## src/rtl/ltcminer_pkg.sv

```systemverilog
// Shared constants and types for the LTC miner serial front end.
package ltcminer_pkg;

  localparam int unsigned WORK_BYTES   = 84;
  localparam int unsigned WORK_BITS    = 672;
  localparam logic [15:0] DYNPLL_MAGIC = 16'h55AA;

  typedef enum logic [1:0] {
    RX_IDLE,
    RX_START,
    RX_DATA,
    RX_STOP
  } rx_state_t;

endpackage

```

## src/rtl/uart_rx_byte.sv

```systemverilog
// 8N1 UART byte receiver: 2-flop synchroniser, falling-edge start detect,
// mid-bit sampling with a single BIT_DIV divider.
module uart_rx_byte
  import ltcminer_pkg::*;
#(
  parameter int unsigned BIT_DIV = 8
) (
  input  logic       clk,
  input  logic       rst_n,
  input  logic       rxd,
  output logic [7:0] byte_data,
  output logic       byte_valid,
  output logic       frame_err,
  output logic       start_ok,
  output logic       rx_idle,
  output logic       start_edge
);

  localparam int unsigned HALF = BIT_DIV / 2;
  localparam int unsigned CW   = $clog2(BIT_DIV + 1);

  logic [1:0]    sync;
  logic          rxd_s;
  logic          rxd_d;
  logic          fall;
  rx_state_t     state, state_nx;
  logic [CW-1:0] cnt, cnt_nx;
  logic [2:0]    bit_idx, bit_nx;
  logic [7:0]    shreg, sh_nx;

  assign rxd_s      = sync[1];
  assign fall       = rxd_d & ~rxd_s;
  assign rx_idle    = (state == RX_IDLE);
  assign start_edge = rx_idle & fall;
  assign byte_data  = shreg;

  always_ff @(posedge clk or negedge rst_n) begin
    if (!rst_n) begin
      sync    <= 2'b11;
      rxd_d   <= 1'b1;
      state   <= RX_IDLE;
      cnt     <= '0;
      bit_idx <= '0;
      shreg   <= '0;
    end else begin
      sync    <= {sync[0], rxd};
      rxd_d   <= rxd_s;
      state   <= state_nx;
      cnt     <= cnt_nx;
      bit_idx <= bit_nx;
      shreg   <= sh_nx;
    end
  end

  always_comb begin
    state_nx   = state;
    cnt_nx     = cnt + CW'(1);
    bit_nx     = bit_idx;
    sh_nx      = shreg;
    byte_valid = 1'b0;
    frame_err  = 1'b0;
    start_ok   = 1'b0;
    case (state)
      RX_IDLE: begin
        cnt_nx = '0;
        if (fall) state_nx = RX_START;
      end
      RX_START: begin
        if (cnt == CW'(HALF - 1)) begin
          cnt_nx = '0;
          if (rxd_s) begin
            state_nx = RX_IDLE;
          end else begin
            state_nx = RX_DATA;
            bit_nx   = '0;
            start_ok = 1'b1;
          end
        end
      end
      RX_DATA: begin
        if (cnt == CW'(BIT_DIV - 1)) begin
          cnt_nx = '0;
          sh_nx  = {rxd_s, shreg[7:1]};
          bit_nx = bit_idx + 3'd1;
          if (bit_idx == 3'd7) state_nx = RX_STOP;
        end
      end
      RX_STOP: begin
        // A low stop bit leaves rxd_d low, so a held break cannot retrigger
        // until the line has returned high.
        if (cnt == CW'(BIT_DIV - 1)) begin
          state_nx = RX_IDLE;
          if (rxd_s) byte_valid = 1'b1;
          else       frame_err  = 1'b1;
        end
      end
      default: state_nx = RX_IDLE;
    endcase
  end

endmodule

```

## src/rtl/icarus_work_receiver.sv

```systemverilog
// Icarus getwork receiver: assembles 84 UART bytes into a 672-bit work unit.
// Optional ICARUS_DYNPLL_EN decodes a 55AA header into pll_cfg/pll_update.
module icarus_work_receiver
  import ltcminer_pkg::*;
#(
  parameter int unsigned comm_clk_frequency = 100_000_000,
  parameter int unsigned baud_rate          = 115_200,
  parameter int unsigned timeout_bits       = 32
) (
  input  logic                 clk,
  input  logic                 rst_n,
  input  logic                 rxd,
  output logic [WORK_BITS-1:0] work_data,
  output logic                 work_valid,
  output logic                 rx_error,
`ifdef ICARUS_DYNPLL_EN
  output logic [15:0]          pll_cfg,
  output logic                 pll_update,
`endif
  output logic [6:0]           byte_count
);

  localparam int unsigned BIT_DIV   = comm_clk_frequency / baud_rate;
  localparam int unsigned TO_CYCLES = timeout_bits * BIT_DIV;

  generate
    if (BIT_DIV < 4) begin : g_bad_div
      $error("icarus_work_receiver: comm_clk_frequency/baud_rate must be >= 4");
    end
  endgenerate

  logic [7:0]           byte_data;
  logic                 byte_valid;
  logic                 frame_err;
  logic                 start_ok;
  logic                 rx_idle;
  logic                 start_edge;
  logic [WORK_BITS-1:0] shadow;
  logic [WORK_BITS-1:0] next_unit;
  logic [31:0]          to_cnt;
  logic                 to_expire;

  uart_rx_byte #(
    .BIT_DIV(BIT_DIV)
  ) u_rx (
    .clk       (clk),
    .rst_n     (rst_n),
    .rxd       (rxd),
    .byte_data (byte_data),
    .byte_valid(byte_valid),
    .frame_err (frame_err),
    .start_ok  (start_ok),
    .rx_idle   (rx_idle),
    .start_edge(start_edge)
  );

  assign next_unit = {shadow[WORK_BITS-9:0], byte_data};

  // A start edge arriving on the expiry cycle holds the counter, so the start
  // bit wins; a glitch that aborts back to idle then expires immediately.
  assign to_expire = rx_idle && (byte_count != '0) && !start_edge &&
                     (to_cnt >= TO_CYCLES - 1);

  always_ff @(posedge clk or negedge rst_n) begin
    if (!rst_n) begin
      shadow     <= '0;
      work_data  <= '0;
      work_valid <= 1'b0;
      rx_error   <= 1'b0;
      byte_count <= '0;
      to_cnt     <= '0;
`ifdef ICARUS_DYNPLL_EN
      pll_cfg    <= 16'h0000;
      pll_update <= 1'b0;
`endif
    end else begin
      work_valid <= 1'b0;
      rx_error   <= 1'b0;
`ifdef ICARUS_DYNPLL_EN
      pll_update <= 1'b0;
`endif
      if (start_ok || byte_count == '0) to_cnt <= '0;
      else if (to_expire)               to_cnt <= '0;
      else if (rx_idle)                 to_cnt <= to_cnt + 32'd1;

      if (frame_err) begin
        rx_error   <= 1'b1;
        byte_count <= '0;
      end else if (byte_valid) begin
        shadow <= next_unit;
        if (byte_count == 7'(WORK_BYTES - 1)) begin
          byte_count <= '0;
          work_data  <= next_unit;
          work_valid <= 1'b1;
`ifdef ICARUS_DYNPLL_EN
          if (next_unit[WORK_BITS-1 -: 16] == DYNPLL_MAGIC) begin
            pll_cfg    <= next_unit[WORK_BITS-17 -: 16];
            pll_update <= 1'b1;
          end
`endif
        end else begin
          byte_count <= byte_count + 7'd1;
        end
      end else if (to_expire) begin
        byte_count <= '0;
      end
    end
  end

endmodule

```

## config.mk

```make
export PLATFORM = ihp-sg13g2
export DESIGN_NAME = icarus_work_receiver
export DESIGN_NICKNAME = d
export VERILOG_FILES = /design/src/rtl/ltcminer_pkg.sv /design/src/rtl/uart_rx_byte.sv /design/src/rtl/icarus_work_receiver.sv
export SDC_FILE = /design/constraint.sdc
export NUM_CORES = 2
export LEC_CHECK = 0
export ABC_AREA = 1
export BUFFER_PORTS_ARGS = -buffer_cell sg13g2_buf_2
export CELL_PAD_IN_SITES_DETAIL_PLACEMENT = 1
export CELL_PAD_IN_SITES_GLOBAL_PLACEMENT = 1
export CORE_MARGIN = 20
export CORE_UTILIZATION = 35
export CTS_CLUSTER_DIAMETER = 80
export DETAILED_ROUTE_END_ITERATION = 10
export GPL_TIMING_DRIVEN = 0
export MAX_ROUTING_LAYER = Metal4
export PLACE_DENSITY_LB_ADDON = 0.1
export SYNTH_ARGS = -nofsm -noshare
export SYNTH_HDL_FRONTEND = slang
export SYNTH_HIERARCHICAL = 1
export SYNTH_SLANG_ARGS = --single-unit
```

## constraint.sdc

```tcl
create_clock -name clk -period 1.65 [get_ports clk]
set_input_delay 0.165 -clock clk [delete_from_list [all_inputs] [get_ports clk]]
set_output_delay 0.165 -clock clk [all_outputs]
set_load 0.05 [all_outputs]
```

Yosys cells after proc, flatten, opt, wreduce, memory -nomap -nowiden

Cells that the tools add are included.

Bits of input ports: 3
Logic and storage cells: 83
Output and inout bits: 681
Register bits after elaboration: 1403

Mux-type cells: 33
Bitwise operators: 4
Eq/ne operators: 13
Reduce and logical (&&, ||, !) cells: 16
$lt $le $gt $ge: 1
Add/subtract/negate cells: 4

Operators with widths:

| kind                                                                                  | count |
|---|---|
| 32-bit 2-to-1 mux                                                                     | 3 |
| 32-bit by 1-bit adder with 32-bit output, second input constant                       | 1 |
| 32-bit by 15-bit greater-or-equal comparator with 1-bit output, second input constant | 1 |
| 10-bit case mux with 3 select lines                                                   | 1 |
| 7-bit 2-to-1 mux                                                                      | 4 |
| 10-bit 2-to-1 mux                                                                     | 2 |
| 1-bit 2-to-1 mux                                                                      | 12 |
| 2-bit 2-to-1 mux                                                                      | 6 |
| 10-bit by 1-bit adder with 10-bit output, second input constant                       | 1 |
| 10-bit == test, second input constant                                                 | 1 |
| 10-bit by 9-bit == test with 1-bit output, second input constant                      | 1 |
| 2-bit by 1-bit inequality test with 1-bit output, second input constant               | 5 |
| 3-bit 2-to-1 mux                                                                      | 3 |
| 2-bit case mux with 4 select lines                                                    | 1 |
| 7-bit by 1-bit adder with 7-bit output, second input constant                         | 1 |
| 7-bit == test, second input constant                                                  | 1 |
| 7-bit logical NOT                                                                     | 1 |
| 7-bit nonzero test                                                                    | 1 |
| 3-bit case mux with 2 select lines                                                    | 1 |
| 3-bit nonzero test                                                                    | 2 |
| 5-bit AND reduction                                                                   | 1 |
| 2-bit == test, second input constant                                                  | 2 |
| 2-bit AND reduction                                                                   | 2 |
| 4-bit AND reduction                                                                   | 1 |
| 12 further kinds                                                                      | 16 |

Depth between registers and ports, before layout

Depth in word-level cells: 9
Gate-level depth with buffers: 14
Mapped depth without buffers: 13

Hierarchy

Netlist, hierarchy kept.

Modules (own cells, without submodules):

| module               | instances | area each (um2) | seq. area each (um2) | cells each |
|---|---|---|---|---|
| icarus_work_receiver | 1         | 96997.8         | 67457.6              | 5234 |
| uart_rx_byte         | 1         | 2304.3          | 1273.7               | 148 |

Least setup slack after synthesis

Ideal clock, no wire load.

Path kind: flip-flop to flip-flop
From: register u_rx.cnt[0]
To: register work_data[533]
Arrival: 1.428 ns
Buffers on the path: 4
Stages on the path, launching flop included: 13
Data required time: 1.520 ns
Clock period less this slack: 1.558 ns
Library setup time: 0.130 ns
Setup slack: 0.092 ns
Path through: dfrbpq_1 -> nand2_2 -> nor3_2 -> nand2_2 -> nor3_1 -> inv_1 -> nor2_1 -> nand3_1 -> buf_1 -> buf_1 -> buf_1 -> buf_1 -> o21ai_1

Elaborated cells on any way between the ends: 7
Those cells by class: 1 x eq/ne; 4 x mux; 1 x bitwise; 1 x reduce/logical

RTL lines:

| what                          | line                       | text |
|---|---|---|
| start: declaration            | uart_rx_byte.sv:27         | `logic [CW-1:0] cnt, cnt_nx;` |
| start signal: assignment      | uart_rx_byte.sv:49         | `cnt <= cnt_nx;` |
| 10-bit == test                | uart_rx_byte.sv:91         | `if (cnt == CW'(BIT_DIV - 1)) begin` |
| 1-bit 2-to-1 mux              | uart_rx_byte.sv:91         |  |
| 1-bit 2-to-1 mux              | uart_rx_byte.sv:63         | `case (state)` |
| via byte_valid                | icarus_work_receiver.sv:33 | `logic byte_valid;` |
| 3-bit AND reduction (no line) | --                         |  |
| end signal: assignment        | icarus_work_receiver.sv:93 | `work_data <= next_unit;` |
| end: declaration              | icarus_work_receiver.sv:13 | `output logic [WORK_BITS-1:0] work_data,` |

The timed path passes the listed nets, and every way through them passes these cells.
A chain may end at the register's enable or synchronous reset.

Worst setup path in the final report

From: register u_rx.cnt[1]
To: register work_data[474]

Same word-level chain as after synthesis.

==> results.toml <==
[outcome]
status = "finished with violations"
failed_checks = "max-fanout violations, negative setup slack"

[final_layout]
diodes = 0
area_growth_pct = 33.4
final_common_cell = "dfrbpq_1"
nNetsFinal = 6991
instances_no_fill = 7011
fillers = 17765
final_cell_mix = "dfrbpq_1, o21ai_1, nand2_1"
layout-drive-gt1-share = 0.242

[routing]
vias = 42009
dr.first_iter.drc_count = 1558
antenna_left = 0
wl_metal3_mm = 118
drc_errors = 0
vias_per_cell = 5.99
wirelength_mm = 261
metal4_length_mm = 2.51
routedLengthmetal2_mm = 141
drtPass1Iterations = 4
avgRoutedWirePerCell_um = 37.3

[timing]
period_needed_ps = 1810
worst_slew_pin_slew_ps = 419
fin_skew_ps = 18.2
hold_viol = 0
drv_slew = 0
holdWs_ps = 192
fmax_ghz = 0.554
drv_fanout = 1
rsz0062_at_grt = "yes"
setup_violations = 1175
max_slew_margin = 0.833
finalCritPeriodShare = 1.09
postLayoutSetupSlackWorst_ps = -157

[synthesis]
syn_area_mm2 = 0.0993
syn_inst = 5382
yosysTopAreaCell = "dfrbpq_1"
yosysWarnings = 4
syn_area_per_cell_um2 = 18.5
synth.distinct_cells = 30
synth_top_cell_area_share = 0.692
synth_nets = 5385
yosys-top-cells-area = "dfrbpq_1, o21ai_1, nand2_1, inv_1, buf_1"
ys_ff_latch = 1403
ys_seq_area_frac = 0.692

[setup_path]
critical_path.max_stage_delay_ps = 200
arrival_ps = 2110
cp_max_fo = 8
crit_required_ps = 1960
cp-end-kind = "register"
path_buf_inv = 9
cp_top_family = "buffers and inverters"
cpMostUsedCell = "buf_16"
critPathSlowestCell = "dfrbpq_1"
cp-start-kind = "register"
r2r_slack_ps = -160
worstPathCellList = "nand2_2 > nor3_2 > nand2_2 > nor3_2 > inv_1 > nor2_2 > buf_1 > nand3_1 > buf_8 > buf_16 > buf_16 > buf_16 > buf_16 > buf_16 > buf_16 > nand2_1 > o21ai_1"
crit_type = "reg -> reg"

[hold_path]
hold_path_class = "reg -> reg"

[clocking]
cts_tree = "built"
clkTransAtPathRegs_ps = 30
cts_max_level = 5
cts_root_buffer = "buf_16"
clockBufferDepth = 4
cts.sinks = 1403
clk_latency_ps = 440
cts_made_buffers = 229

[placed_design]
port_buffers = 683
dp.cells = 6618
place_ws_ps = -1530
hpwl_mm = 202
place.gp.congestion = 0.680

[global_route]
grt_first_pass_wirelength_mm = 375
overflow = 0
grt_pass1_vias = 47226
track_usage = 0.136
grt_max_degree = 17
antenna_found_initial = 2

[floorplanning]
ios = 684
core_mm2 = 0.282
initial_core_util = 0.353
taps = 0
die_w_um = 573
die_h_um = 573
num_rows = 140
die-area_mm2 = 0.328

[pwr]
leakagePower_nw = 9820
p_per_area_mw_per_mm2 = 601
peakVddDrop_mv = 27.7

[flow_run]
maxCapViolations = 0
repair_timing:
item,4_1_cts,5_1_grt
setup endpoints to repair,1376,1388
resized for setup,646,783
endpoints found under the hold margin,1,0
setup buffers,70,98
pin swaps,10,62
hold buffers,1,0
path summary, 6_finish.rpt:
| path | start | end | cells after the start |
|---|---|---|---|
| min reg2reg | u_rx/sync[0] | u_rx/sync[1] | 0 |
| min in group asynchronous | rst_n | work_data[16] | 3 |
| max in group asynchronous | rst_n | work_data[572] | 6 |
| max reg2reg | u_rx/cnt[1] | work_data[474] | 17 |
| max | u_rx/cnt[1] | work_data[474] | 17 |
| min | u_rx/sync[0] | u_rx/sync[1] | 0 |
power breakdown:
| part | total, mW | internal, mW | switching, mW |
|---|---|---|---|
| sequential | 46.2 | 46.1 | 0.0472 |
| combinational | 0.941 | 0.197 | 0.743 |
| clock | 32.5 | 21.6 | 10.8 |
| total | 79.6 | 68.0 | 11.6 |
routing by layer:
layer	part of all wire	global-route usage
Metal4	0.0096	0.000739
Metal5	0	-
Metal2	0.54	0.237
Metal3	0.45	0.163
sequential cells by signal, summed over array words and instances (netlist names):
name,cells
u_rx/cnt,10
u_rx/sync,2
work_data,672
u_rx/rxd_d,1
u_rx/state,2
to_cnt,32
byte_count,7
u_rx/byte_data,8
work_valid,1
shadow,664
rx_error,1
u_rx/bit_idx,3
cell families (layout without fill, tap and decap cells):
logic type / count (synthesis) / after routing / synth area share
flops: 1403 / 1403 / 0.692
xor+xnor: 4 / 4 / 0.000585
buf+inv: 1039 / 2668 / 0.0630
compound gates: 1376 / 1376 / 0.126
simple gates: 1548 / 1548 / 0.116
mux: 12 / 12 / 0.00219
per-stage QoR:
step | util | area [um2] | TNS, ps | power [mW]
after floorplan | - | 99300 | 0 | 46.8
after global placement | 0.375 | 105000 | - | 49.4
after detailed placement | 0.389 | 110000 | -1543030 | 47.5
after CTS | 0.442 | 124000 | -119920 | 79.8
after global routing | 0.470 | 132000 | -268720 | 81.2
final | 0.470 | 132000 | -78250 | 79.6
cell usage after synthesis:
cell type     n
nor2_2        4
nand4_1       4
a21oi_1      26
nor2b_2       2
or2_2         1
a21oi_2       1
xor2_1        2
nor4_1        5
inv_2         2
nand2_2      11
nor2_1       55
o21ai_1    1348
xnor2_1       2
buf_2         2
nor3_2        7
nand2b_1      3
buf_1       309
nand3b_1      2
and2_1        2
or2_1         1
nand2_1    1385
mux2_1       12
nor2b_1       5
nand3_1      28
nor3_1       31
inv_1       723
and3_1        2
dfrbpq_1   1403
buf_4         3
a21o_1        1
layout make-up:
type	count	area, um2	share of cell area
multi-input combinational	2940	25200	0.190
clock buffer	246	11100	0.0841
timing repair buffer	1376	16800	0.127
inverter	725	3960	0.0299
buffer	313	6580	0.0497
sequential	1403	68700	0.519
clock inverter	8	49.0	0.000370
(Power assumes the default switching activity.)
